The PDK used here is IHP SG13G2 with a modified .lib file: the timing, capacitance and power values were changed, while the .lef, .gds and wire RC files are unchanged. All results below are for the modified .lib, and differ from what the original PDK gives.

[config.mk]
export PLATFORM = ihp-sg13g2
export DESIGN_NAME = axi4lite_cmd_manager_flat
export DESIGN_NICKNAME = d
export VERILOG_FILES = /design/src/rtl/axi4lite_cmd_manager_pkg.sv /design/src/rtl/axi4lite_cmd_manager_if.sv /design/src/rtl/axi4lite_watchdog.sv /design/src/rtl/axi4lite_cmd_manager.sv /design/src/flat_wrapper.sv
export SDC_FILE = /design/constraint.sdc
export NUM_CORES = 1
export LEC_CHECK = 0
export BUFFER_PORTS_ARGS = -buffer_cell sg13g2_buf_4
export CORE_MARGIN = 22
export CORE_UTILIZATION = 51
export DETAILED_ROUTE_END_ITERATION = 6
export LIB_FILES = /design/modified/sg13g2_stdcell_typ_1p20V_25C.lib
export PLACE_DENSITY_LB_ADDON = 0.08
export SYNTH_ARGS = -nofsm -noshare
export SYNTH_HDL_FRONTEND = slang
export SYNTH_SLANG_ARGS = --single-unit
[constraint.sdc]
create_clock -name aclk -period 1.6 [get_ports aclk]
set_clock_uncertainty 0.15 [all_clocks]
set_input_delay 0.4 -clock aclk [delete_from_list [all_inputs] [get_ports aclk]]
set_output_delay 0.4 -clock aclk [all_outputs]
set_load 0.05 [all_outputs]
[src/rtl/axi4lite_cmd_manager_pkg.sv]
`default_nettype none
// ============================================================================
// Module   : axi4lite_cmd_manager_pkg
// Purpose  : Channel FSM state encoding and AXI response codes.
// Revision : 1.0 - initial release
// ============================================================================
package axi4lite_cmd_manager_pkg;

  typedef enum logic [2:0] {
    ST_IDLE  = 3'd0,
    ST_WRITE = 3'd1,
    ST_WRESP = 3'd2,
    ST_READ  = 3'd3,
    ST_RDATA = 3'd4,
    ST_RESP  = 3'd5
  } state_t;

  localparam logic [1:0] c_RESP_OKAY   = 2'b00;
  localparam logic [1:0] c_RESP_EXOKAY = 2'b01;
  localparam logic [1:0] c_RESP_SLVERR = 2'b10;
  localparam logic [1:0] c_RESP_DECERR = 2'b11;

  // States in which the manager is waiting on the subordinate.
  function automatic logic is_wait_state(input state_t s);
    return (s == ST_WRITE) || (s == ST_WRESP) || (s == ST_READ) || (s == ST_RDATA);
  endfunction

endpackage
`default_nettype wire

[src/rtl/axi4lite_cmd_manager_if.sv]
`default_nettype none
// ============================================================================
// Module   : axi4lite_cmd_manager_if
// Purpose  : Command/response streams plus AXI4-Lite manager channels.
// Revision : 1.0 - initial release
// ============================================================================
interface axi4lite_cmd_manager_if #(
  parameter int ADDR_WIDTH = 32
);
  logic                  cmd_valid;
  logic                  cmd_ready;
  logic                  cmd_write;
  logic [ADDR_WIDTH-1:0] cmd_addr;
  logic [31:0]           cmd_wdata;
  logic [3:0]            cmd_wstrb;

  logic                  rsp_valid;
  logic                  rsp_ready;
  logic                  rsp_write;
  logic [31:0]           rsp_rdata;
  logic [1:0]            rsp_resp;
  logic                  timeout;

  logic                  m_axi_lite_awvalid;
  logic                  m_axi_lite_awready;
  logic [ADDR_WIDTH-1:0] m_axi_lite_awaddr;
  logic [2:0]            m_axi_lite_awprot;
  logic                  m_axi_lite_wvalid;
  logic                  m_axi_lite_wready;
  logic [31:0]           m_axi_lite_wdata;
  logic [3:0]            m_axi_lite_wstrb;
  logic                  m_axi_lite_bvalid;
  logic                  m_axi_lite_bready;
  logic [1:0]            m_axi_lite_bresp;
  logic                  m_axi_lite_arvalid;
  logic                  m_axi_lite_arready;
  logic [ADDR_WIDTH-1:0] m_axi_lite_araddr;
  logic [2:0]            m_axi_lite_arprot;
  logic                  m_axi_lite_rvalid;
  logic                  m_axi_lite_rready;
  logic [31:0]           m_axi_lite_rdata;
  logic [1:0]            m_axi_lite_rresp;

  modport master (
    input  cmd_valid, cmd_write, cmd_addr, cmd_wdata, cmd_wstrb,
    output cmd_ready,
    output rsp_valid, rsp_write, rsp_rdata, rsp_resp, timeout,
    input  rsp_ready,
    output m_axi_lite_awvalid, m_axi_lite_awaddr, m_axi_lite_awprot,
    input  m_axi_lite_awready,
    output m_axi_lite_wvalid, m_axi_lite_wdata, m_axi_lite_wstrb,
    input  m_axi_lite_wready,
    input  m_axi_lite_bvalid, m_axi_lite_bresp,
    output m_axi_lite_bready,
    output m_axi_lite_arvalid, m_axi_lite_araddr, m_axi_lite_arprot,
    input  m_axi_lite_arready,
    input  m_axi_lite_rvalid, m_axi_lite_rdata, m_axi_lite_rresp,
    output m_axi_lite_rready
  );

  modport slave (
    output cmd_valid, cmd_write, cmd_addr, cmd_wdata, cmd_wstrb,
    input  cmd_ready,
    input  rsp_valid, rsp_write, rsp_rdata, rsp_resp, timeout,
    output rsp_ready,
    input  m_axi_lite_awvalid, m_axi_lite_awaddr, m_axi_lite_awprot,
    output m_axi_lite_awready,
    input  m_axi_lite_wvalid, m_axi_lite_wdata, m_axi_lite_wstrb,
    output m_axi_lite_wready,
    output m_axi_lite_bvalid, m_axi_lite_bresp,
    input  m_axi_lite_bready,
    input  m_axi_lite_arvalid, m_axi_lite_araddr, m_axi_lite_arprot,
    output m_axi_lite_arready,
    output m_axi_lite_rvalid, m_axi_lite_rdata, m_axi_lite_rresp,
    input  m_axi_lite_rready
  );
endinterface
`default_nettype wire

[src/rtl/axi4lite_watchdog.sv]
`default_nettype none
// ============================================================================
// Module   : axi4lite_watchdog
// Purpose  : Saturating wait counter with a sticky timeout flag.
// Revision : 1.0 - initial release
// ============================================================================
module axi4lite_watchdog #(
  parameter int unsigned TIMEOUT_CYCLES = 1024
) (
  input  logic clk,
  input  logic rst,
  input  logic i_run,
  output logic o_timeout
);
  localparam logic [31:0] c_LIMIT   = 32'(TIMEOUT_CYCLES);
  localparam logic        c_ENABLED = (TIMEOUT_CYCLES != 0);

  logic [31:0] r_count;
  logic [31:0] w_count_next;
  logic        r_timeout;

  // Leaving the wait states restarts the count for the next transaction.
  always_comb begin
    w_count_next = '0;
    if (i_run && c_ENABLED) begin
      w_count_next = (r_count == c_LIMIT) ? r_count : r_count + 32'd1;
    end
  end

  always_ff @(posedge clk) begin
    if (rst) begin
      r_count   <= '0;
      r_timeout <= 1'b0;
    end else begin
      r_count <= w_count_next;
      if (c_ENABLED && (w_count_next == c_LIMIT)) begin
        r_timeout <= 1'b1;
      end
    end
  end

  assign o_timeout = r_timeout;

endmodule
`default_nettype wire

[src/rtl/axi4lite_cmd_manager.sv]
`default_nettype none
// ============================================================================
// Module   : axi4lite_cmd_manager
// Purpose  : Turns a command stream into single-beat AXI4-Lite transactions.
// Revision : 1.0 - initial release
// ============================================================================
module axi4lite_cmd_manager
  import axi4lite_cmd_manager_pkg::*;
#(
  parameter int          ADDR_WIDTH     = 32,
  parameter int unsigned TIMEOUT_CYCLES = 1024
) (
  input  logic                   aclk,
  input  logic                   areset,
  axi4lite_cmd_manager_if.master bus
);
  state_t                r_state;
  state_t                w_next;
  logic                  r_cmd_ready;
  logic [ADDR_WIDTH-1:2] r_addr;
  logic [31:0]           r_wdata;
  logic [3:0]            r_wstrb;
  logic                  r_awvalid;
  logic                  r_wvalid;
  logic                  r_arvalid;
  logic                  r_rsp_write;
  logic [31:0]           r_rsp_rdata;
  logic [1:0]            r_rsp_resp;

  logic w_accept;
  logic w_aw_fire;
  logic w_w_fire;
  logic w_ar_fire;
  logic w_timeout;

  assign w_accept  = bus.cmd_valid && r_cmd_ready;
  assign w_aw_fire = r_awvalid && bus.m_axi_lite_awready;
  assign w_w_fire  = r_wvalid && bus.m_axi_lite_wready;
  assign w_ar_fire = r_arvalid && bus.m_axi_lite_arready;

  always_comb begin
    w_next = r_state;
    case (r_state)
      ST_IDLE:  if (w_accept) w_next = bus.cmd_write ? ST_WRITE : ST_READ;
      // AW and W retire independently; leave once neither is still pending.
      ST_WRITE: if ((!r_awvalid || bus.m_axi_lite_awready) &&
                    (!r_wvalid  || bus.m_axi_lite_wready)) w_next = ST_WRESP;
      ST_WRESP: if (bus.m_axi_lite_bvalid) w_next = ST_RESP;
      ST_READ:  if (w_ar_fire) w_next = ST_RDATA;
      ST_RDATA: if (bus.m_axi_lite_rvalid) w_next = ST_RESP;
      ST_RESP:  if (bus.rsp_ready) w_next = ST_IDLE;
      default:  w_next = ST_IDLE;
    endcase
  end

  always_ff @(posedge aclk) begin
    if (areset) begin
      r_state     <= ST_IDLE;
      r_cmd_ready <= 1'b0;
      r_addr      <= '0;
      r_wdata     <= '0;
      r_wstrb     <= '0;
      r_awvalid   <= 1'b0;
      r_wvalid    <= 1'b0;
      r_arvalid   <= 1'b0;
      r_rsp_write <= 1'b0;
      r_rsp_rdata <= '0;
      r_rsp_resp  <= '0;
    end else begin
      r_state     <= w_next;
      r_cmd_ready <= (w_next == ST_IDLE);
      if (w_accept) begin
        r_addr    <= bus.cmd_addr[ADDR_WIDTH-1:2];
        r_wdata   <= bus.cmd_wdata;
        r_wstrb   <= bus.cmd_wstrb;
        r_awvalid <= bus.cmd_write;
        r_wvalid  <= bus.cmd_write;
        r_arvalid <= !bus.cmd_write;
      end else begin
        if (w_aw_fire) r_awvalid <= 1'b0;
        if (w_w_fire)  r_wvalid  <= 1'b0;
        if (w_ar_fire) r_arvalid <= 1'b0;
      end
      if ((r_state == ST_WRESP) && bus.m_axi_lite_bvalid) begin
        r_rsp_write <= 1'b1;
        r_rsp_rdata <= '0;
        r_rsp_resp  <= bus.m_axi_lite_bresp;
      end
      if ((r_state == ST_RDATA) && bus.m_axi_lite_rvalid) begin
        r_rsp_write <= 1'b0;
        r_rsp_rdata <= bus.m_axi_lite_rdata;
        r_rsp_resp  <= bus.m_axi_lite_rresp;
      end
    end
  end

  axi4lite_watchdog #(
    .TIMEOUT_CYCLES (TIMEOUT_CYCLES)
  ) u_watchdog (
    .clk       (aclk),
    .rst       (areset),
    .i_run     (is_wait_state(r_state)),
    .o_timeout (w_timeout)
  );

  assign bus.cmd_ready          = r_cmd_ready;
  assign bus.rsp_valid          = (r_state == ST_RESP);
  assign bus.rsp_write          = r_rsp_write;
  assign bus.rsp_rdata          = r_rsp_rdata;
  assign bus.rsp_resp           = r_rsp_resp;
  assign bus.timeout            = w_timeout;

  assign bus.m_axi_lite_awvalid = r_awvalid;
  assign bus.m_axi_lite_awaddr  = {r_addr, 2'b00};
  assign bus.m_axi_lite_awprot  = 3'b000;
  assign bus.m_axi_lite_wvalid  = r_wvalid;
  assign bus.m_axi_lite_wdata   = r_wdata;
  assign bus.m_axi_lite_wstrb   = r_wstrb;
  assign bus.m_axi_lite_bready  = (r_state == ST_WRESP);
  assign bus.m_axi_lite_arvalid = r_arvalid;
  assign bus.m_axi_lite_araddr  = {r_addr, 2'b00};
  assign bus.m_axi_lite_arprot  = 3'b000;
  assign bus.m_axi_lite_rready  = (r_state == ST_RDATA);

endmodule
`default_nettype wire

[src/flat_wrapper.sv]
// flat-port wrapper written by rule: the top's interface ports become plain ports
module axi4lite_cmd_manager_flat import axi4lite_cmd_manager_pkg::*;
#(
  parameter int          ADDR_WIDTH     = 32,
  parameter int unsigned TIMEOUT_CYCLES = 1024
)
  (aclk, areset, bus_cmd_valid, bus_cmd_write, bus_cmd_addr, bus_cmd_wdata, bus_cmd_wstrb, bus_cmd_ready, bus_rsp_valid, bus_rsp_write, bus_rsp_rdata, bus_rsp_resp, bus_timeout, bus_rsp_ready, bus_m_axi_lite_awvalid, bus_m_axi_lite_awaddr, bus_m_axi_lite_awprot, bus_m_axi_lite_awready, bus_m_axi_lite_wvalid, bus_m_axi_lite_wdata, bus_m_axi_lite_wstrb, bus_m_axi_lite_wready, bus_m_axi_lite_bvalid, bus_m_axi_lite_bresp, bus_m_axi_lite_bready, bus_m_axi_lite_arvalid, bus_m_axi_lite_araddr, bus_m_axi_lite_arprot, bus_m_axi_lite_arready, bus_m_axi_lite_rvalid, bus_m_axi_lite_rdata, bus_m_axi_lite_rresp, bus_m_axi_lite_rready);
  axi4lite_cmd_manager_if #(.ADDR_WIDTH(ADDR_WIDTH)) bus_i ();
  input  logic aclk;
  input  logic areset;
  input wire logic [$bits(bus_i.cmd_valid)-1:0] bus_cmd_valid;
  input wire logic [$bits(bus_i.cmd_write)-1:0] bus_cmd_write;
  input wire logic [$bits(bus_i.cmd_addr)-1:0] bus_cmd_addr;
  input wire logic [$bits(bus_i.cmd_wdata)-1:0] bus_cmd_wdata;
  input wire logic [$bits(bus_i.cmd_wstrb)-1:0] bus_cmd_wstrb;
  output wire logic [$bits(bus_i.cmd_ready)-1:0] bus_cmd_ready;
  output wire logic [$bits(bus_i.rsp_valid)-1:0] bus_rsp_valid;
  output wire logic [$bits(bus_i.rsp_write)-1:0] bus_rsp_write;
  output wire logic [$bits(bus_i.rsp_rdata)-1:0] bus_rsp_rdata;
  output wire logic [$bits(bus_i.rsp_resp)-1:0] bus_rsp_resp;
  output wire logic [$bits(bus_i.timeout)-1:0] bus_timeout;
  input wire logic [$bits(bus_i.rsp_ready)-1:0] bus_rsp_ready;
  output wire logic [$bits(bus_i.m_axi_lite_awvalid)-1:0] bus_m_axi_lite_awvalid;
  output wire logic [$bits(bus_i.m_axi_lite_awaddr)-1:0] bus_m_axi_lite_awaddr;
  output wire logic [$bits(bus_i.m_axi_lite_awprot)-1:0] bus_m_axi_lite_awprot;
  input wire logic [$bits(bus_i.m_axi_lite_awready)-1:0] bus_m_axi_lite_awready;
  output wire logic [$bits(bus_i.m_axi_lite_wvalid)-1:0] bus_m_axi_lite_wvalid;
  output wire logic [$bits(bus_i.m_axi_lite_wdata)-1:0] bus_m_axi_lite_wdata;
  output wire logic [$bits(bus_i.m_axi_lite_wstrb)-1:0] bus_m_axi_lite_wstrb;
  input wire logic [$bits(bus_i.m_axi_lite_wready)-1:0] bus_m_axi_lite_wready;
  input wire logic [$bits(bus_i.m_axi_lite_bvalid)-1:0] bus_m_axi_lite_bvalid;
  input wire logic [$bits(bus_i.m_axi_lite_bresp)-1:0] bus_m_axi_lite_bresp;
  output wire logic [$bits(bus_i.m_axi_lite_bready)-1:0] bus_m_axi_lite_bready;
  output wire logic [$bits(bus_i.m_axi_lite_arvalid)-1:0] bus_m_axi_lite_arvalid;
  output wire logic [$bits(bus_i.m_axi_lite_araddr)-1:0] bus_m_axi_lite_araddr;
  output wire logic [$bits(bus_i.m_axi_lite_arprot)-1:0] bus_m_axi_lite_arprot;
  input wire logic [$bits(bus_i.m_axi_lite_arready)-1:0] bus_m_axi_lite_arready;
  input wire logic [$bits(bus_i.m_axi_lite_rvalid)-1:0] bus_m_axi_lite_rvalid;
  input wire logic [$bits(bus_i.m_axi_lite_rdata)-1:0] bus_m_axi_lite_rdata;
  input wire logic [$bits(bus_i.m_axi_lite_rresp)-1:0] bus_m_axi_lite_rresp;
  output wire logic [$bits(bus_i.m_axi_lite_rready)-1:0] bus_m_axi_lite_rready;
  assign bus_i.cmd_valid = bus_cmd_valid;
  assign bus_i.cmd_write = bus_cmd_write;
  assign bus_i.cmd_addr = bus_cmd_addr;
  assign bus_i.cmd_wdata = bus_cmd_wdata;
  assign bus_i.cmd_wstrb = bus_cmd_wstrb;
  assign bus_cmd_ready = bus_i.cmd_ready;
  assign bus_rsp_valid = bus_i.rsp_valid;
  assign bus_rsp_write = bus_i.rsp_write;
  assign bus_rsp_rdata = bus_i.rsp_rdata;
  assign bus_rsp_resp = bus_i.rsp_resp;
  assign bus_timeout = bus_i.timeout;
  assign bus_i.rsp_ready = bus_rsp_ready;
  assign bus_m_axi_lite_awvalid = bus_i.m_axi_lite_awvalid;
  assign bus_m_axi_lite_awaddr = bus_i.m_axi_lite_awaddr;
  assign bus_m_axi_lite_awprot = bus_i.m_axi_lite_awprot;
  assign bus_i.m_axi_lite_awready = bus_m_axi_lite_awready;
  assign bus_m_axi_lite_wvalid = bus_i.m_axi_lite_wvalid;
  assign bus_m_axi_lite_wdata = bus_i.m_axi_lite_wdata;
  assign bus_m_axi_lite_wstrb = bus_i.m_axi_lite_wstrb;
  assign bus_i.m_axi_lite_wready = bus_m_axi_lite_wready;
  assign bus_i.m_axi_lite_bvalid = bus_m_axi_lite_bvalid;
  assign bus_i.m_axi_lite_bresp = bus_m_axi_lite_bresp;
  assign bus_m_axi_lite_bready = bus_i.m_axi_lite_bready;
  assign bus_m_axi_lite_arvalid = bus_i.m_axi_lite_arvalid;
  assign bus_m_axi_lite_araddr = bus_i.m_axi_lite_araddr;
  assign bus_m_axi_lite_arprot = bus_i.m_axi_lite_arprot;
  assign bus_i.m_axi_lite_arready = bus_m_axi_lite_arready;
  assign bus_i.m_axi_lite_rvalid = bus_m_axi_lite_rvalid;
  assign bus_i.m_axi_lite_rdata = bus_m_axi_lite_rdata;
  assign bus_i.m_axi_lite_rresp = bus_m_axi_lite_rresp;
  assign bus_m_axi_lite_rready = bus_i.m_axi_lite_rready;
  axi4lite_cmd_manager #(.ADDR_WIDTH(ADDR_WIDTH), .TIMEOUT_CYCLES(TIMEOUT_CYCLES)) u_core (.aclk(aclk), .areset(areset), .bus(bus_i));
endmodule
[ihp-sg13g2_excerpts/config.mk]
# Some lines of ihp-sg13g2/config.mk
# A value set with ?= is a default, which the design's own settings replace.
export DONT_USE_CELLS += \
sg13g2_lgcp_1 \
sg13g2_sighold \
sg13g2_slgcp_1 \
sg13g2_dfrbp_2
export IO_PLACER_V ?= Metal2
export IO_PLACER_H ?= Metal3
export MIN_ROUTING_LAYER    ?= Metal2
export MAX_ROUTING_LAYER    ?= Metal5
[ihp-sg13g2_excerpts/tech.lef]
# Some lines of ihp-sg13g2/lef/sg13g2_tech.lef
LAYER Metal2
  TYPE ROUTING ;
  DIRECTION VERTICAL ;
  PITCH 0.48 ;
  WIDTH 0.20 ;
END Metal2
LAYER Metal3
  TYPE ROUTING ;
  DIRECTION HORIZONTAL ;
  PITCH 0.42 ;
  WIDTH 0.20 ;
END Metal3
LAYER Metal4
  TYPE ROUTING ;
  DIRECTION VERTICAL ;
  PITCH 0.48 ;
  WIDTH 0.20 ;
END Metal4
LAYER Metal5
  TYPE ROUTING ;
  DIRECTION HORIZONTAL ;
  PITCH 0.42 ;
  WIDTH 0.20 ;
END Metal5
# Some lines of ihp-sg13g2/lef/sg13g2_stdcell.lef
SITE CoreSite
  CLASS CORE ;
  SIZE 0.48 BY 3.78 ;
END CoreSite
[ihp-sg13g2_excerpts/setRC.tcl]
# Some lines of ihp-sg13g2/setRC.tcl
# kohm/um and pF/um, for estimates until the routed wires are extracted.
set_layer_rc -layer Metal2 -resistance 2.53519E-03 -capacitance 1.69121E-04
set_layer_rc -layer Metal3 -resistance 1.54329E-03 -capacitance 1.82832E-04
set_layer_rc -layer Metal4 -resistance 6.31424E-04 -capacitance 1.66454E-04
set_layer_rc -layer Metal5 -resistance 6.84051E-04 -capacitance 8.57431E-05
set_wire_rc -signal -resistance 2.07259E-03 -capacitance 1.73072E-04
set_wire_rc -clock -resistance 2.48603E-03 -capacitance 1.44812E-04
[ihp-sg13g2_excerpts/modified/cells.lib]
/* Modified .lib (not the original IHP SG13G2 values) */
/* An excerpt, not the whole library; the values are the modified ones that the flow read. It holds,
   for a selection of cell families, the type with the most instances after synthesis of run 1. Some
   cells of the worst setup path after synthesis of run 1 are included. Some of that path's arcs
   have their delay table, with only the index points near the path's slews and loads. Further
   tables are examples, with their first few index points only. Other cells, attributes and tables
   are omitted. */
/* /design/modified/sg13g2_stdcell_typ_1p20V_25C.lib (modified) */
library (sg13g2_stdcell_typ_1p20V_25C) {
  delay_model : table_lookup;
  capacitive_load_unit (1,pf);
  leakage_power_unit : "1pW";
  time_unit : "1ns";
  voltage_unit : "1V";
  nom_voltage : 1.2;
  power_lut_template (POWER_7x7ds1) {
    variable_1 : input_transition_time;
    variable_2 : total_output_net_capacitance;
  }
  lu_table_template (TIMING_DELAY_7x7ds1) {
    variable_1 : input_net_transition;
    variable_2 : total_output_net_capacitance;
  }
  power_lut_template (passive_POWER_7x1ds1) {
    variable_1 : input_transition_time;
  }
  cell (sg13g2_a21oi_1) {
    area : 9.072;
    cell_leakage_power : 73.2653;
    pin (Y) {
      direction : "output";
      function : "!((A1*A2)+B1)";
      max_capacitance : 0.3;
      timing () {
        related_pin : "A1";
        timing_sense : negative_unate;
        timing_type : combinational;
        cell_rise (TIMING_DELAY_7x7ds1) {
          index_1 ("0.0186, 0.0966, 0.174");
          index_2 ("0.001, 0.0234");
          values ( \
            "0.0455029, 0.173342", \
            "0.0704684, 0.204827", \
            "0.0841345, 0.231298" \
          );
        }
      }
      internal_power () {
        related_pin : "B1";
        rise_power (POWER_7x7ds1) {
          index_1 ("0.0186, 0.0966");
          index_2 ("0.001, 0.0234");
          values ( \
            "0.00319693, 0.00383479", \
            "0.00311219, 0.00348001" \
          );
        }
      }
    }
    pin (A1) {
      direction : "input";
      capacitance : 0.00220016;
      rise_capacitance : 0.00217972;
      fall_capacitance : 0.0022206;
    }
    pin (A2) {
      direction : "input";
      capacitance : 0.00222613;
      rise_capacitance : 0.00225995;
      fall_capacitance : 0.00219231;
    }
    pin (B1) {
      direction : "input";
      capacitance : 0.00210115;
      rise_capacitance : 0.00215262;
      fall_capacitance : 0.00204969;
    }
  }
  cell (sg13g2_and2_1) {
    area : 9.072;
    cell_leakage_power : 45.4113;
    pin (X) {
      direction : "output";
      function : "(A*B)";
      max_capacitance : 0.3;
      timing () {
        related_pin : "A";
        timing_sense : positive_unate;
        timing_type : combinational;
        cell_rise (TIMING_DELAY_7x7ds1) {
          index_1 ("0.0186, 0.0966");
          index_2 ("0.001, 0.0234");
          values ( \
            "0.0351377, 0.0715935", \
            "0.0521982, 0.0891699" \
          );
        }
      }
    }
    pin (A) {
      direction : "input";
      capacitance : 0.00282224;
      rise_capacitance : 0.00282425;
      fall_capacitance : 0.00282022;
    }
    pin (B) {
      direction : "input";
      capacitance : 0.00281509;
      rise_capacitance : 0.00287434;
      fall_capacitance : 0.00275584;
    }
  }
  cell (sg13g2_buf_1) {
    area : 7.2576;
    cell_leakage_power : 68.3965;
    pin (X) {
      direction : "output";
      function : "A";
      max_capacitance : 0.3;
      timing () {
        related_pin : "A";
        timing_sense : positive_unate;
        timing_type : combinational;
        cell_fall (TIMING_DELAY_7x7ds1) {
          index_1 ("0.0186, 0.0966, 0.174");
          index_2 ("0.001, 0.0234");
          values ( \
            "0.0411047, 0.084155", \
            "0.0666754, 0.110866", \
            "0.0822284, 0.127502" \
          );
        }
      }
    }
    pin (A) {
      direction : "input";
      capacitance : 0.00228602;
      rise_capacitance : 0.00231566;
      fall_capacitance : 0.00225639;
    }
  }
  cell (sg13g2_dfrbpq_1) {
    area : 48.9888;
    cell_leakage_power : 188.891;
    pin (Q) {
      direction : "output";
      function : "IQ";
      max_capacitance : 0.3;
      timing () {
        related_pin : "CLK";
        timing_sense : non_unate;
        timing_type : rising_edge;
        cell_rise (TIMING_DELAY_7x7ds1) {
          index_1 ("0.0186, 0.0966, 0.174");
          index_2 ("0.001, 0.0234");
          values ( \
            "0.151623, 0.214909", \
            "0.188067, 0.251911", \
            "0.212965, 0.276693" \
          );
        }
      }
    }
    pin (CLK) {
      direction : "input";
      capacitance : 0.00285277;
      rise_capacitance : 0.00305843;
      fall_capacitance : 0.00261283;
      internal_power () {
        rise_power (passive_POWER_7x1ds1) {
          index_1 ("0.0186, 0.0966");
          values ( \
            "0.0181168, 0.0174832" \
          );
        }
      }
    }
    pin (D) {
      direction : "input";
      capacitance : 0.00146221;
      rise_capacitance : 0.00145182;
      fall_capacitance : 0.00147261;
    }
    pin (RESET_B) {
      direction : "input";
      capacitance : 0.00523926;
      rise_capacitance : 0.00524949;
      fall_capacitance : 0.00523073;
    }
    ff (IQ,IQN) {
      clear : "RESET_B'";
      clocked_on : "CLK";
      next_state : "D";
    }
  }
  cell (sg13g2_inv_1) {
    area : 5.4432;
    cell_leakage_power : 27.7214;
    pin (Y) {
      direction : "output";
      function : "!(A)";
      max_capacitance : 0.3;
      timing () {
        related_pin : "A";
        timing_sense : negative_unate;
        timing_type : combinational;
        cell_rise (TIMING_DELAY_7x7ds1) {
          index_1 ("0.0186, 0.0966");
          index_2 ("0.001, 0.0234");
          values ( \
            "0.0170687, 0.0704644", \
            "0.0330617, 0.105725" \
          );
        }
      }
    }
    pin (A) {
      direction : "input";
      capacitance : 0.00278143;
      rise_capacitance : 0.00283162;
      fall_capacitance : 0.00273124;
    }
  }
  cell (sg13g2_mux2_1) {
    area : 18.144;
    cell_leakage_power : 137.95;
    pin (X) {
      direction : "output";
      function : "(!S*A0)+(S*A1)";
      max_capacitance : 0.3;
      timing () {
        related_pin : "A0";
        timing_sense : positive_unate;
        timing_type : combinational;
        cell_rise (TIMING_DELAY_7x7ds1) {
          index_1 ("0.0186, 0.0966");
          index_2 ("0.001, 0.0234");
          values ( \
            "0.0474351, 0.0898365", \
            "0.068758, 0.111359" \
          );
        }
      }
    }
    pin (A0) {
      direction : "input";
      capacitance : 0.00283616;
      rise_capacitance : 0.00287947;
      fall_capacitance : 0.00279284;
    }
    pin (A1) {
      direction : "input";
      capacitance : 0.0029423;
      rise_capacitance : 0.00298544;
      fall_capacitance : 0.00289917;
    }
    pin (S) {
      direction : "input";
      capacitance : 0.00515132;
      rise_capacitance : 0.00519852;
      fall_capacitance : 0.00510411;
    }
  }
  cell (sg13g2_nand2_1) {
    area : 7.2576;
    cell_leakage_power : 46.31;
    pin (Y) {
      direction : "output";
      function : "!(A*B)";
      max_capacitance : 0.3;
      internal_power () {
        related_pin : "B";
        rise_power (POWER_7x7ds1) {
          index_1 ("0.0186, 0.0966, 0.174");
          index_2 ("0.001, 0.0234, 0.039");
          values ( \
            "0.00234014, 0.00251714, 0.00248753", \
            "0.00215713, 0.00235383, 0.00236007", \
            "0.0022967, 0.00227985, 0.00232437" \
          );
        }
      }
    }
    pin (A) {
      direction : "input";
      capacitance : 0.00268391;
      rise_capacitance : 0.00272271;
      fall_capacitance : 0.00264512;
    }
    pin (B) {
      direction : "input";
      capacitance : 0.00276965;
      rise_capacitance : 0.00287931;
      fall_capacitance : 0.00265999;
    }
  }
  cell (sg13g2_nand3_1) {
    area : 9.072;
    pin (Y) {
      direction : "output";
      function : "!(A*B*C)";
      max_capacitance : 0.3;
      timing () {
        related_pin : "A";
        timing_sense : negative_unate;
        timing_type : combinational;
        cell_fall (TIMING_DELAY_7x7ds1) {
          index_1 ("0.0186, 0.0966, 0.174");
          index_2 ("0.001, 0.0234");
          values ( \
            "0.0246006, 0.100936", \
            "0.0388755, 0.121565", \
            "0.0479546, 0.141304" \
          );
        }
      }
    }
    pin (A) {
      direction : "input";
      capacitance : 0.00267819;
      rise_capacitance : 0.00271164;
      fall_capacitance : 0.00264473;
    }
    pin (B) {
      direction : "input";
      capacitance : 0.00279883;
      rise_capacitance : 0.00289687;
      fall_capacitance : 0.00270079;
    }
    pin (C) {
      direction : "input";
      capacitance : 0.00277063;
      rise_capacitance : 0.00288323;
      fall_capacitance : 0.00265802;
    }
  }
  cell (sg13g2_nor2_1) {
    area : 7.2576;
    cell_leakage_power : 47.2664;
    pin (Y) {
      direction : "output";
      function : "!(A+B)";
      max_capacitance : 0.3;
    }
    pin (A) {
      direction : "input";
      capacitance : 0.00252376;
      rise_capacitance : 0.00250011;
      fall_capacitance : 0.00254742;
    }
    pin (B) {
      direction : "input";
      capacitance : 0.00242282;
      rise_capacitance : 0.002484;
      fall_capacitance : 0.00236163;
    }
  }
  cell (sg13g2_nor4_1) {
    area : 10.8864;
    pin (Y) {
      direction : "output";
      function : "!(A+B+C+D)";
      max_capacitance : 0.3;
      timing () {
        related_pin : "C";
        timing_sense : negative_unate;
        timing_type : combinational;
        cell_rise (TIMING_DELAY_7x7ds1) {
          index_1 ("0.0186, 0.0966");
          index_2 ("0.001, 0.0234");
          values ( \
            "0.0810341, 0.302575", \
            "0.1009, 0.324021" \
          );
        }
      }
    }
    pin (A) {
      direction : "input";
      capacitance : 0.002479;
      rise_capacitance : 0.00245049;
      fall_capacitance : 0.0025075;
    }
    pin (B) {
      direction : "input";
      capacitance : 0.00249249;
      rise_capacitance : 0.00248491;
      fall_capacitance : 0.00250006;
    }
    pin (C) {
      direction : "input";
      capacitance : 0.00246703;
      rise_capacitance : 0.00247852;
      fall_capacitance : 0.00245554;
    }
    pin (D) {
      direction : "input";
      capacitance : 0.00235105;
      rise_capacitance : 0.0024273;
      fall_capacitance : 0.00227481;
    }
  }
  cell (sg13g2_o21ai_1) {
    area : 9.072;
    cell_leakage_power : 92.4472;
    pin (Y) {
      direction : "output";
      function : "!((A1+A2)*B1)";
      max_capacitance : 0.3;
      timing () {
        related_pin : "A2";
        timing_sense : negative_unate;
        timing_type : combinational;
        cell_rise (TIMING_DELAY_7x7ds1) {
          index_1 ("0.0186, 0.0966");
          index_2 ("0.001, 0.0234");
          values ( \
            "0.0309964, 0.114673", \
            "0.0465856, 0.133556" \
          );
        }
      }
    }
    pin (A1) {
      direction : "input";
      capacitance : 0.00330412;
      rise_capacitance : 0.0033949;
      fall_capacitance : 0.00321334;
    }
    pin (A2) {
      direction : "input";
      capacitance : 0.00327379;
      rise_capacitance : 0.00345699;
      fall_capacitance : 0.00309059;
    }
    pin (B1) {
      direction : "input";
      capacitance : 0.00314544;
      rise_capacitance : 0.00323363;
      fall_capacitance : 0.00305725;
    }
  }
  cell (sg13g2_or3_1) {
    area : 12.7008;
    cell_leakage_power : 42.673;
    pin (X) {
      direction : "output";
      function : "(A+B+C)";
      max_capacitance : 0.3;
    }
    pin (A) {
      direction : "input";
      capacitance : 0.0020235;
      rise_capacitance : 0.00203175;
      fall_capacitance : 0.00201525;
    }
    pin (B) {
      direction : "input";
      capacitance : 0.00197155;
      rise_capacitance : 0.00200022;
      fall_capacitance : 0.00194289;
    }
    pin (C) {
      direction : "input";
      capacitance : 0.0018744;
      rise_capacitance : 0.00194952;
      fall_capacitance : 0.00179929;
    }
  }
  cell (sg13g2_or4_1) {
    area : 14.5152;
    pin (X) {
      direction : "output";
      function : "(A+B+C+D)";
      max_capacitance : 0.3;
      timing () {
        related_pin : "A";
        timing_sense : positive_unate;
        timing_type : combinational;
        cell_fall (TIMING_DELAY_7x7ds1) {
          index_1 ("0.0186, 0.0966");
          index_2 ("0.001, 0.0234, 0.039");
          values ( \
            "0.169556, 0.248696, 0.286063", \
            "0.193384, 0.272505, 0.310527" \
          );
        }
      }
    }
    pin (A) {
      direction : "input";
      capacitance : 0.00201852;
      rise_capacitance : 0.0020288;
      fall_capacitance : 0.00200825;
    }
    pin (B) {
      direction : "input";
      capacitance : 0.00194778;
      rise_capacitance : 0.00197516;
      fall_capacitance : 0.00192041;
    }
    pin (C) {
      direction : "input";
      capacitance : 0.00192222;
      rise_capacitance : 0.00196199;
      fall_capacitance : 0.00188247;
    }
    pin (D) {
      direction : "input";
      capacitance : 0.00185819;
      rise_capacitance : 0.00193952;
      fall_capacitance : 0.00177685;
    }
  }
  cell (sg13g2_tiehi) {
    area : 7.2576;
    cell_leakage_power : 31.3557;
    pin (L_HI) {
      direction : "output";
      function : "1";
    }
  }
  cell (sg13g2_xor2_1) {
    area : 14.5152;
    cell_leakage_power : 83.1677;
    pin (X) {
      direction : "output";
      function : "(A^B)";
      max_capacitance : 0.3;
      timing () {
        related_pin : "A";
        timing_sense : non_unate;
        timing_type : combinational;
        cell_rise (TIMING_DELAY_7x7ds1) {
          index_1 ("0.0186, 0.0966, 0.174");
          index_2 ("0.001, 0.0234");
          values ( \
            "0.0305376, 0.0991468", \
            "0.0454166, 0.116359", \
            "0.054522, 0.130848" \
          );
        }
      }
    }
    pin (A) {
      direction : "input";
      capacitance : 0.00568782;
      rise_capacitance : 0.00575551;
      fall_capacitance : 0.00562011;
    }
    pin (B) {
      direction : "input";
      capacitance : 0.00508425;
      rise_capacitance : 0.0051646;
      fall_capacitance : 0.00500391;
    }
  }
}
(results with the modified .lib)
-- After elaboration in Yosys (flattened, before gate mapping)
Cells that the tools add are included.
- bits in registers: 141
- latch bits: 0
- bits in writable memories: 0
- ROM bits: 0
- input bits: 114
- output and inout port bits: 149
- logic and storage cells: 63
- memories kept: 0
- add/sub/neg operators: 1
- multipliers: 0
- divide/modulo/power cells: 0
- order comparisons: 0
- eq/ne operators: 7
- shift operators: 0
- mux-type cells: 20
- bitwise operators: 0
- reductions and logical operators: 22
- operator list (kind ; number):
    32-bit 2-to-1 mux ; 4
    32-bit by 11-bit equality test with 1-bit output, second input constant ; 2
    32-bit by 1-bit adder with 32-bit output, second input constant ; 1
    3-bit 2-to-1 mux ; 6
    3-bit case mux with 6 select lines ; 1
    2-bit nonzero test ; 4
    1-bit logical AND ; 7
    3-bit by 2-bit equality test with 1-bit output, second input constant ; 2
    3-bit equality test, second input constant ; 2
    3-bit zero test ; 2
    1-bit 2-to-1 mux ; 6
    2-bit 2-to-1 mux ; 3
    1-bit logical OR ; 5
    3-bit by 1-bit equality test with 1-bit output, second input constant ; 1
    1-bit zero test ; 3
    2-bit OR reduction ; 1

-- Depth between registers and ports, before layout
Gate-level depths: netlist of run 1.
- word-level depth: 6
- gate-level depth with buffers: 9
- depth with buffers taken out: 6

-- By module
Synthesis of run 1 repeated with hierarchy kept, for this count alone.
- cells, all modules: 764
- area total of the unflattened synthesis: 12637.1 µm²
- by module, submodules not included (module ; times used ; cells an instance ; area an instance (µm²) ; seq. area each (µm²)):
    axi4lite_cmd_manager ; 1 ; 547 ; 9113.7 ; 5290.8
    axi4lite_watchdog ; 1 ; 217 ; 3523.5 ; 1616.6

-- Worst setup path before layout of run 1
No wires, ideal clock.
- path type: input port to flip-flop
- from: in areset
- to: reg u_core.u_watchdog.r_timeout (netlist: u_core.u_watchdog.o_timeout)
- library setup time: 0.115 ns
- arrival: 0.980 ns
- data required time: 1.335 ns
- setup slack: 0.355 ns
- stages on the path: 8
- buffers on the path: 2
- path through: buf_1 -> inv_1 -> nand3_1 -> buf_1 -> nor4_1 -> o21ai_1 -> or4_1 -> o21ai_1
- RTL lines (element ; line ; text):
    from (decl) ; flat_wrapper.sv:10 ; input logic areset;
    to (signal assigned) ; axi4lite_watchdog.sv:33 ; r_timeout <= 1'b0;
    to (signal assigned) ; axi4lite_watchdog.sv:37 ; r_timeout <= 1'b1;
    to (decl) ; axi4lite_watchdog.sv:20 ; logic r_timeout;

-- Worst setup path in the final report of run 1
- from: reg u_core.r_state[2]
- to: out bus_m_axi_lite_rready
- word-level cells in the longest chain between the ends: 1
- RTL lines (element ; line ; text):
    from (decl) ; axi4lite_cmd_manager.sv:17 ; state_t r_state;
    from (signal assigned) ; axi4lite_cmd_manager.sv:70 ; r_state <= w_next;
    3-bit equality test ; axi4lite_cmd_manager.sv:123 ; assign bus.m_axi_lite_rready = (r_state == ST_RDATA);
    to (decl) ; flat_wrapper.sv:41 ; output wire logic [$bits(bus_i.m_axi_lite_rready)-1:0] bus_m_axi_lite_rready;
No other way between the ends.

-- Use of the excerpt's cells after synthesis of run 1
- instances and area (cell type ; number ; area of all instances (µm²)):
    nand2_1 ; 155 ; 1124.9
    dfrbpq_1 ; 141 ; 6907.4
    buf_1 ; 80 ; 580.6
    a21oi_1 ; 76 ; 689.5
    nor2_1 ; 71 ; 515.3
    xor2_1 ; 16 ; 232.2
    and2_1 ; 11 ; 99.8
    nand3_1 ; 11 ; 99.8
    nor4_1 ; 10 ; 108.9
    inv_1 ; 7 ; 38.1
    o21ai_1 ; 6 ; 54.4
    mux2_1 ; 3 ; 54.4
    or3_1 ; 3 ; 38.1
    or4_1 ; 1 ; 14.5
    tiehi ; 1 ; 7.3
    other types (21) ; 107 ; 1225.2
    all cells ; 699 ; 11790.5

-- Cell delays on the worst setup path before layout of run 1
No wires, ideal clock.
- path type: input port to flip-flop
- input arrival: 0.4000 ns
- arc by arc (cell type ; timing arc ; transitions ; input transition (ns) ; fanout ; load capacitance (pF) ; arc delay (ns)):
    buf_1 ; A to X ; fall to fall ; 0.0000 ; 7 ; 0.0163 ; 0.0642
    inv_1 ; A to Y ; fall to rise ; 0.0458 ; 5 ; 0.0140 ; 0.0576
    nand3_1 ; A to Y ; rise to fall ; 0.0567 ; 1 ; 0.0023 ; 0.0360
    buf_1 ; A to X ; fall to fall ; 0.0283 ; 6 ; 0.0138 ; 0.0690
    nor4_1 ; C to Y ; fall to rise ; 0.0405 ; 1 ; 0.0032 ; 0.1087
    o21ai_1 ; B1 to Y ; rise to fall ; 0.0984 ; 1 ; 0.0020 ; 0.0301
    or4_1 ; A to X ; fall to fall ; 0.0210 ; 1 ; 0.0031 ; 0.1777
    o21ai_1 ; A2 to Y ; fall to rise ; 0.0386 ; 1 ; 0.0014 ; 0.0367
- arrival: 0.9800 ns
- data required time: 1.3350 ns
- setup slack: 0.3550 ns

(results with the modified .lib)
==> flow_metrics.tcl, run 1 <==
set metrics [dict create \
    worst_setup_path_end_kind "output port" \
    wl_metal3_um 13000 \
    multiInputGateArea_sq_um 4200 \
    place_congestion 0.641 \
    ys_seq_area_frac 0.586 \
    vias_per_cell 5.05 \
    core_area_sq_um 22900 \
    layout_common_cells "buf_4 (250), nand2_1 (155), dfrbpq_1 (141), tiehi (141), a21oi_1 (76)" \
    layout_commonest_cell "buf_4" \
    grt_use_total 0.101 \
    hp-class "input pin to register" \
    cts_buffers 49 \
    cts_hold_buf 0 \
    die_h_um 196 \
    fill_cells 965 \
    drive_above_1_share 0.277 \
    power_frac_comb 0.142 \
    io_pins 263 \
    drt-metal2-wl_um 15600 \
    synthCells 699 \
    clockPowerShare 0.294 \
    power.internal_uw 12700 \
    cellLeakagePower_uw 0.252 \
    fin_crit_ns 1.35 \
    clockBufferDepth 3 \
    switching_share 0.176 \
    grt_pass1_wl_um 43600 \
    violations "max-fanout violations" \
    power_frac_seq 0.564 \
    initial_core_util 0.514 \
    critPathLaunch "u_core.r_state[2]$_SDFF_PP0_" \
    yosys-top-cells-area "dfrbpq_1 (59%), nand2_1 (9.5%), a21oi_1 (5.8%)" \
    dieArea_sq_um 38400 \
    synth.distinct_cells 36 \
    antenna_found_initial 0 \
    drt-initial-drc-count 271 \
    regArea_sq_um 6910 \
    setup.worst_path.class "register to output port" \
    power.density_nw_per_um2 863 \
    wirelength_um 29000 \
    htreeDepth 5 \
    postSynthAreaPerCell_sq_um 16.9 \
    route.metal4.wl_um 345 \
    clk_latency_ns 0.28 \
    slew_violations 0 \
    max_cap_viol_count 0 \
    place_hpwl_um 23200 \
    cp_slowest_cell "dfrbpq_1" \
    ctsResizeCount 0 \
    n_antenna_cell 0 \
    path_cells "nor2b_1 > and2_1 > buf_4" \
    grt_max_degree 17 \
    yosys.area.top_type_share 0.586 \
    start_kind "register" \
    overflow 0 \
    taps 0 \
    crit_path_max_incr_delay_ns 0.21 \
    cts_setup_buffers 0 \
    first_global_vias 6082 \
    net-switching-power_uw 2710 \
    maxSlewHeadroom 0.874 \
    port_buffers 250 \
    crit_arrival_ns 0.80 \
    irDropWorstVdd_uv 28300 \
    cts_root_buffer "buf_8" \
    synth_top_area_cell "dfrbpq_1" \
    cp.required_ns 1.05 \
    reg2reg_depth 6 \
    postRouteAntennaNets 0 \
    setup_violations 0 \
    syn_area_sq_um 11800 \
    fanout_violations 1 \
    nNetsFinal 1235 \
    cts_sinks 141 \
    die_w_um 196 \
    num_rows 40 \
    ys.flop_type "dfrbpq_1" \
    post-route-drc-count 0 \
    yosys_warnings 1 \
    vias 5711 \
    clkTransAtPathRegs_ns 0.02 \
    r2r_end "u_core.u_watchdog.o_timeout$_SDFFE_PP0P_" \
    rsz0062_at_grt "no" \
    wl_per_cell_um 25.6 \
    r2r_start "u_core.u_watchdog.r_count[0]$_SDFF_PP0_" \
    fin_tns_setup_ns 0 \
    ys_ff_latch 141 \
    finalPower_uw 15400 \
    tritoncts "built" \
    r2r_slack_ns 0.30 \
    worst_pin_slew_ns 0.317 \
    crit_end "bus_m_axi_lite_rready" \
    outcome "finished with violations" \
    max_freq_ghz 0.739 \
    first_pass_iters 4 \
    critPathMaxFanout 6 \
    syn2layout_area_growth_pct 51.5 \
    fin_crit_sh 0.846 \
    hold_violations 0 \
]
[registers in the layout, indices dropped and copies added, names as in the netlist]
signal,flops
u_core.bus.rsp_rdata,32
u_core.bus.m_axi_lite_awvalid,1
u_core.u_watchdog.o_timeout,1
u_core.bus.m_axi_lite_wvalid,1
u_core.bus.rsp_write,1
u_core.r_state,3
u_core.r_addr,30
u_core.u_watchdog.r_count,32
u_core.bus.m_axi_lite_wdata,32
u_core.bus.m_axi_lite_wstrb,4
u_core.bus.m_axi_lite_arvalid,1
u_core.bus.rsp_resp,2
u_core.bus.cmd_ready,1
[cells in the mapped netlist (7+ instances only)]
library cell	n
nand2_1	155
and2_1	11
nand2b_1	8
nand4_1	10
xnor2_1	14
a21oi_1	76
buf_1	80
dfrbpq_1	141
xor2_1	16
a22oi_1	35
nor4_1	10
nor2b_1	9
nor2_1	71
nand3_1	11
inv_1	7
[final cells by class]
class,instances,area share
clock inverters,13,0.00396
multi-input cells,465,0.235
clock buffers,49,0.0842
inverters,7,0.00213
flip-flops and latches,141,0.387
repair buffers,306,0.226
tie cells,151,0.0614
[stage by stage]
stage          worst slack (ns)  instances  hold slack [ns]  area, sq um  utilization
2_1_floorplan             0.355        848            0.105        12900            -
3_3_place_gp              0.272       1070            0.106        16300        0.710
3_5_place_dp              0.251       1070            0.110        16300        0.710
4_1_cts                   0.219       1132           0.0870        17900        0.779
5_1_grt                   0.172       1132           0.0795        17900        0.779
6_report                  0.246       1132            0.107        17900        0.779
[layer usage]
| layer | vias up | global-route usage | part of all wire |
|---|---|---|---|
| Metal3 | 53 | 0.163 | 0.45 |
| Metal5 | - | 0 | 0 |
| Metal2 | 2536 | 0.251 | 0.54 |
| Metal4 | 0 | 0 | 0.012 |
| Metal1 | 3122 | - | - |
[worst min-delay path by stage]
stage                                                 start                                            to  slack [ns]  cells after the start
2_1_floorplan      u_core.u_watchdog.r_count[21]$_SDFF_PP0_      u_core.u_watchdog.r_count[21]$_SDFF_PP0_        0.10                      2
3_3_place_gp   u_core.bus.m_axi_lite_wdata[23]$_SDFFE_PP0P_  u_core.bus.m_axi_lite_wdata[23]$_SDFFE_PP0P_        0.11                      2
3_5_place_dp   u_core.bus.m_axi_lite_wdata[23]$_SDFFE_PP0P_  u_core.bus.m_axi_lite_wdata[23]$_SDFFE_PP0P_        0.11                      2
4_1_cts                                    bus_cmd_wdata[7]   u_core.bus.m_axi_lite_wdata[7]$_SDFFE_PP0P_        0.09                      3
5_1_grt                                    bus_cmd_wstrb[0]   u_core.bus.m_axi_lite_wstrb[0]$_SDFFE_PP0P_        0.08                      3
6_report                                  bus_cmd_wdata[28]  u_core.bus.m_axi_lite_wdata[28]$_SDFFE_PP0P_        0.11                      3
[power groups by stage]
stage          Sequential [uW]  Combinational, uW  Clock, uW
4_1_cts                   8690               2200       4560
6_report                  8680               2190       4530
5_1_grt                   8710               2340       4730
3_3_place_gp              8720               2160          0
3_5_place_dp              8730               2180          0
2_1_floorplan             9080                979          0
[critical path, delay by kind of cell (launching register included)]
family / cells / cell delay, ns
DFF: 1 / 0.21
and+or+nand+nor: 2 / 0.23
buffers and inverters: 1 / 0.10
[cell families after synthesis]
logic type / Yosys count / synth area share
AO/OA/AOI/OAI: 120 / 0.0988
XOR/XNOR: 30 / 0.0369
buffers and inverters: 91 / 0.0568
flip-flops: 141 / 0.586
multiplexers: 3 / 0.00462
other: 2 / 0.00123
AND/OR/NAND/NOR: 312 / 0.216
Note: power is estimated with default switching activity, not from simulation.
==> run 2, diff against run 1 <==
- ABC_AREA: unset -> 1
- CORE_UTILIZATION: 51 -> 52
- clock period: 1.6 -> 1.33 ns (I/O delays scaled with it)
(results with the modified .lib)
==> flow_metrics.tcl, run 2 <==
set metrics [dict create \
    reg2reg_depth 20 \
    vias 6808 \
    postSynthAreaPerCell_sq_um 14.3 \
    synth_top_area_cell "dfrbpq_1" \
    ys.flop_type "dfrbpq_1" \
    dieArea_sq_um 40300 \
    core_area_sq_um 24300 \
    cts_sinks 141 \
    fill_cells 991 \
    placed_cells 1378 \
    setup_violations 13 \
    syn2layout_area_growth_pct 56.1 \
    num_rows 41 \
    violations "max-fanout violations, negative setup slack" \
    die_h_um 201 \
    crit_arrival_ns 1.58 \
    syn_area_sq_um 12800 \
    fin_crit_ns 1.56 \
    drt-initial-drc-count 273 \
    io_pins 263 \
    fanout_violations 1 \
    synth.most_common_cell "inv_1" \
    yosys_warnings 1 \
    worst_hold_slack_ns 0.0422 \
    wl_per_cell_um 21.4 \
    r2r_slack_ns -0.23 \
    layout_common_cells "buf_4 (251), inv_1 (215), buf_1 (161)" \
    worst_pin_slew_ns 0.226 \
    pre_cts_ws_ns -0.177 \
    hold_violations 0 \
    cp.required_ns 1.35 \
    wirelength_um 31200 \
    ys_ff_latch 141 \
    multiInputGateArea_sq_um 4150 \
    maxSlewHeadroom 0.910 \
    grt_use_total 0.104 \
    nNetsFinal 1558 \
    utilization 0.822 \
    r2r_end "u_core.u_watchdog.o_timeout$_SDFFE_PP0P_" \
    taps 0 \
    start_kind "register" \
    critPathMaxFanout 5 \
    synth.distinct_cells 24 \
    power.density_nw_per_um2 1000 \
    worst_setup_path_end_kind "register" \
    r2r_start "u_core.u_watchdog.r_count[2]$_SDFF_PP0_" \
    place_hpwl_um 24700 \
    grt_max_degree 17 \
    final_cells 1456 \
    final.setup.worst_slack_ns -0.231 \
    crit_end "u_core.u_watchdog.o_timeout$_SDFFE_PP0P_" \
    drive_above_1_share 0.238 \
    clkTransAtPathRegs_ns 0.02 \
    vias_per_cell 4.68 \
    postLayoutCellArea_sq_um 19900 \
    n_antenna_cell 0 \
    layout_commonest_cell "buf_4" \
    yosys-top-cells-area "dfrbpq_1 (54%), inv_1 (8.7%), o21ai_1 (7.5%)" \
    grt_pass1_wl_um 46900 \
    slew_violations 0 \
    max_freq_ghz 0.641 \
    htreeDepth 5 \
    port_buffers 250 \
    first_global_vias 6933 \
    overflow 0 \
    yosys-top-cells-count "inv_1 (203), dfrbpq_1 (141), nand2_1 (127)" \
    yosys.area.top_type_share 0.541 \
    die_w_um 201 \
    antenna_found_initial 0 \
    cellLeakagePower_uw 0.242 \
    initial_core_util 0.527 \
    cts_buffers 49 \
    outcome "finished with violations" \
    rsz0062_at_grt "yes" \
    critPathLaunch "u_core.u_watchdog.r_count[2]$_SDFF_PP0_" \
    synthCells 893 \
    postRouteAntennaNets 0 \
    post-route-drc-count 0 \
    clockBufferDepth 3 \
    cts_root_buffer "buf_8" \
    tritoncts "built" \
    clk_latency_ns 0.28 \
    hp-class "input pin to register" \
    first_pass_iters 4 \
    setup.worst_path.class "register to register" \
    max_cap_viol_count 0 \
    place_congestion 0.588 \
    placed_area_sq_um 18200 \
    fin_crit_sh 1.17 \
    irDropWorstVdd_uv 28200 \
    regArea_sq_um 6910 \
    ys_seq_area_frac 0.541 \
]
[run 2: final cells by class]
| cell class | count | area share |
|---|---|---|
| inverters | 205 | 0.0562 |
| multi-input cells | 465 | 0.208 |
| flip-flops and latches | 141 | 0.347 |
| clock inverters | 13 | 0.00355 |
| tie cells | 151 | 0.0550 |
| repair buffers | 431 | 0.254 |
| clock buffers | 50 | 0.0758 |
[run 2: how the worst min path moves through the flow]
stage	from	to	slack (ns)	cells past startpoint
after detailed placement	u_core.bus.m_axi_lite_wdata[5]$_SDFFE_PP0P_	u_core.bus.m_axi_lite_wdata[5]$_SDFFE_PP0P_	0.11	2
after global routing	bus_m_axi_lite_rdata[31]	u_core.bus.rsp_rdata[31]$_SDFFE_PP0P_	0.02	5
after CTS	bus_m_axi_lite_rdata[31]	u_core.bus.rsp_rdata[31]$_SDFFE_PP0P_	0.01	5
final	bus_cmd_addr[12]	u_core.r_addr[12]$_SDFFE_PP0P_	0.04	3
after floorplan	u_core.u_watchdog.r_count[31]$_SDFF_PP0_	u_core.u_watchdog.r_count[31]$_SDFF_PP0_	0.11	3
after global placement	u_core.bus.m_axi_lite_wdata[10]$_SDFFE_PP0P_	u_core.bus.m_axi_lite_wdata[10]$_SDFFE_PP0P_	0.11	2
[run 2: report_power, final]
part           total, uW  internal [uW]  switching (uW)
logic               3700           1490            2200
clock network       5460           3920            1530
registers          10900          10600             222
total              20000          16000            3960
[run 2: cells by family (layout without fill, tap and decap cells)]
| group | Yosys count | in the layout | share of synthesized area |
|---|---|---|---|
| other cells | 2 | 151 | 0.00114 |
| compound gates | 175 | 175 | 0.124 |
| mux | 4 | 4 | 0.00568 |
| buf+inv | 285 | 699 | 0.136 |
| simple gates | 275 | 275 | 0.180 |
| flops | 141 | 141 | 0.541 |
| xor+xnor | 11 | 11 | 0.0125 |
[run 2: metal layers]
metal	global-route usage	vias up	routed length [um]
Metal5	0	-	0
Metal2	0.271	2877	17000
Metal3	0.159	122	13500
Metal1	-	3809	-
Metal4	0	0	684
[run 2: worst max-delay path, cell delays in order (launching register included)]
cell and delay, ns:
dfrbpq_2 0.19, nor2b_2 0.08, nand4_1 0.07, nor2b_2 0.05, nand4_1 0.07, nor2b_2 0.05
nand4_1 0.08, nor2b_2 0.05, nand4_1 0.07, nor2b_2 0.06, nand4_1 0.09, nor2b_2 0.10
buf_1 0.07, nand3_1 0.06, nand3_1 0.03, nand2_1 0.02, nor2_1 0.04, nand3_1 0.04
nand2_1 0.02, nand2_2 0.02, inv_2 0.02
[run 2: timing repair]
action / 4_1_cts / 5_1_grt
hold endpoints to repair: 2 / 0
setup endpoints to repair: 12 / 16
hold buffers: 1 / 0
pin swaps: 10 / 13
gates resized for setup: 3 / 13
setup buffers: 14 / 14
[run 2: through the flow]
step	TNS, ns	total power [uW]
5_1_grt	-3.50	20500
3_5_place_dp	-0.946	14600
6_report	-1.46	20000
4_1_cts	-1.27	20100
3_3_place_gp	-0.658	14500
2_1_floorplan	-0.319	13000
==> run 3, diff against run 2 <==
- ABC_AREA: 1 -> unset
- CORE_UTILIZATION: 52 -> 51
(results with the modified .lib)
==> flow_metrics.tcl, run 3 (synthesized netlist as in run 1, its figures left out) <==
set metrics [dict create \
    vias 5775 \
    clk_latency_ns 0.28 \
    drt-initial-drc-count 280 \
    layout_commonest_cell "buf_4" \
    route.metal4.wl_um 363 \
    wl_per_cell_um 25.2 \
    cts_root_buffer "buf_8" \
    htreeDepth 5 \
    outcome "finished with violations" \
    critical-path-top-delay-family "flip-flops" \
    cp.required_ns 0.85 \
    globalRoutemetal4Util 0 \
    max_freq_ghz 0.796 \
    n_antenna_cell 0 \
    hold_violations 0 \
    fanout_violations 1 \
    final.setup.worst_slack_ns 0.0735 \
    r2r_slack_ns 0.11 \
    die_w_um 196 \
    top_usage_layer "Metal2" \
    taps 0 \
    rsz0062_at_grt "no" \
    drt-metal2-wl_um 15100 \
    first_global_vias 6062 \
    regArea_sq_um 6910 \
    path_cells "nand2b_1 > nor2_1 > buf_4" \
    maxSlewHeadroom 0.911 \
    grt_pass1_wl_um 43700 \
    initial_core_util 0.514 \
    fill_cells 980 \
    crit_path_max_incr_delay_ns 0.20 \
    antenna_found_initial 0 \
    drive_above_1_share 0.275 \
    max_cap_viol_count 0 \
    place_hpwl_um 23200 \
    finalPower_uw 18500 \
    critPathMaxFanout 6 \
    clkTransAtPathRegs_ns 0.02 \
    tritoncts "built" \
    die_h_um 196 \
    switching_share 0.175 \
    post-route-drc-count 0 \
    cellLeakagePower_uw 0.249 \
    syn2layout_area_growth_pct 52.0 \
    setup_violations 0 \
    setup.worst_path.class "register to output port" \
    net-switching-power_uw 3250 \
    clockPowerShare 0.294 \
    core_area_sq_um 22900 \
    fin_crit_ns 1.26 \
    power_frac_seq 0.563 \
    worst-path-buf-inv 1 \
    num_rows 40 \
    start_kind "register" \
    violations "max-fanout violations" \
    place_congestion 0.641 \
    dieArea_sq_um 38400 \
    cp_slowest_cell "dfrbpq_1" \
    pre_cts_ws_ns 0.0912 \
    wirelength_um 28700 \
    postRouteAntennaNets 0 \
    vias_per_cell 5.07 \
    gr-usage-metal3 0.163 \
    nNetsFinal 1243 \
    hp-class "input pin to register" \
    gr-usage-metal2 0.249 \
    power.internal_uw 15300 \
    layout_common_cells "buf_4 (250), nand2_1 (155), tiehi (141)" \
    cts_setup_buffers 0 \
    multiInputGateArea_sq_um 4200 \
    overflow 0 \
    worst_setup_path_end_kind "output port" \
    grt_use_total 0.101 \
    slew_violations 0 \
    cts_sinks 141 \
    worst_pin_slew_ns 0.223 \
    crit_arrival_ns 0.77 \
    fin_crit_sh 0.945 \
    power_frac_comb 0.143 \
    grt_max_degree 17 \
    io_pins 263 \
    cts_buffers 49 \
    wl_metal3_um 13200 \
    first_pass_iters 4 \
    irDropWorstVdd_uv 22000 \
    clockBufferDepth 3 \
    port_buffers 250 \
    fin_tns_setup_ns 0 \
    power.density_nw_per_um2 1030 \
]
## run 3: cell count changes in the layout (fill, tap and decap cells not counted), sizes merged, moves of 27 or more
| cell | change |
|---|---|
| a22oi | +35 |
| buf | -117 |
| inv | -198 |
| nand2 | +27 |
| nand3 | -37 |
| nor2 | +41 |
| o21ai | -100 |
## run 3: path summary, 6_finish.rpt
path / start / end / depth (start not counted)
min reg2reg: u_core.u_watchdog.o_timeout$_SDFFE_PP0P_ / u_core.u_watchdog.o_timeout$_SDFFE_PP0P_ / 2
min: bus_cmd_wdata[0] / u_core.bus.m_axi_lite_wdata[0]$_SDFFE_PP0P_ / 3
max reg2reg: u_core.u_watchdog.r_count[3]$_SDFF_PP0_ / u_core.u_watchdog.o_timeout$_SDFFE_PP0P_ / 6
max: u_core.r_state[2]$_SDFF_PP0_ / bus_m_axi_lite_bready / 3
## run 3: routing by layer
metal,up-vias,part of all wire
Metal1,3129,-
Metal2,2577,0.53
Metal3,69,0.46
Metal4,0,0.013
Metal5,-,0
## run 3: cell type report
cell class / count / share of cell area
inverter: 7 / 0.00213
tie: 151 / 0.0612
multi-input combinational: 465 / 0.235
sequential: 141 / 0.386
clock inverter: 13 / 0.00395
clock buffer: 49 / 0.0839
timing repair buffer: 314 / 0.229
## run 3: what timing repair did
action	in CTS	in global routing
hold buffers	0	0
resized for setup	0	2
setup endpoints to repair	0	2
## run 3: power by group through the flow
stage	clock network, uW	logic [uW]	registers, uW
after floorplan	0	1180	10900
after global placement	0	2610	10500
after detailed placement	0	2630	10500
after CTS	5480	2650	10400
after global routing	5690	2820	10500
final	5450	2640	10400
## run 3: worst min-delay path, stage by stage
cell	delay [ns]
buf_4	0.04
nand2_1	0.02
a21oi_1	0.04
## run 3: stage by stage
step	cells	util	hold WS (ns)	instance area, sq um
after floorplan	848	-	0.105	12900
after global placement	1078	0.712	0.105	16300
final	1140	0.781	0.0401	17900
after CTS	1140	0.781	0.0208	17900
after global routing	1140	0.781	0.0182	17900
after detailed placement	1078	0.712	0.111	16300
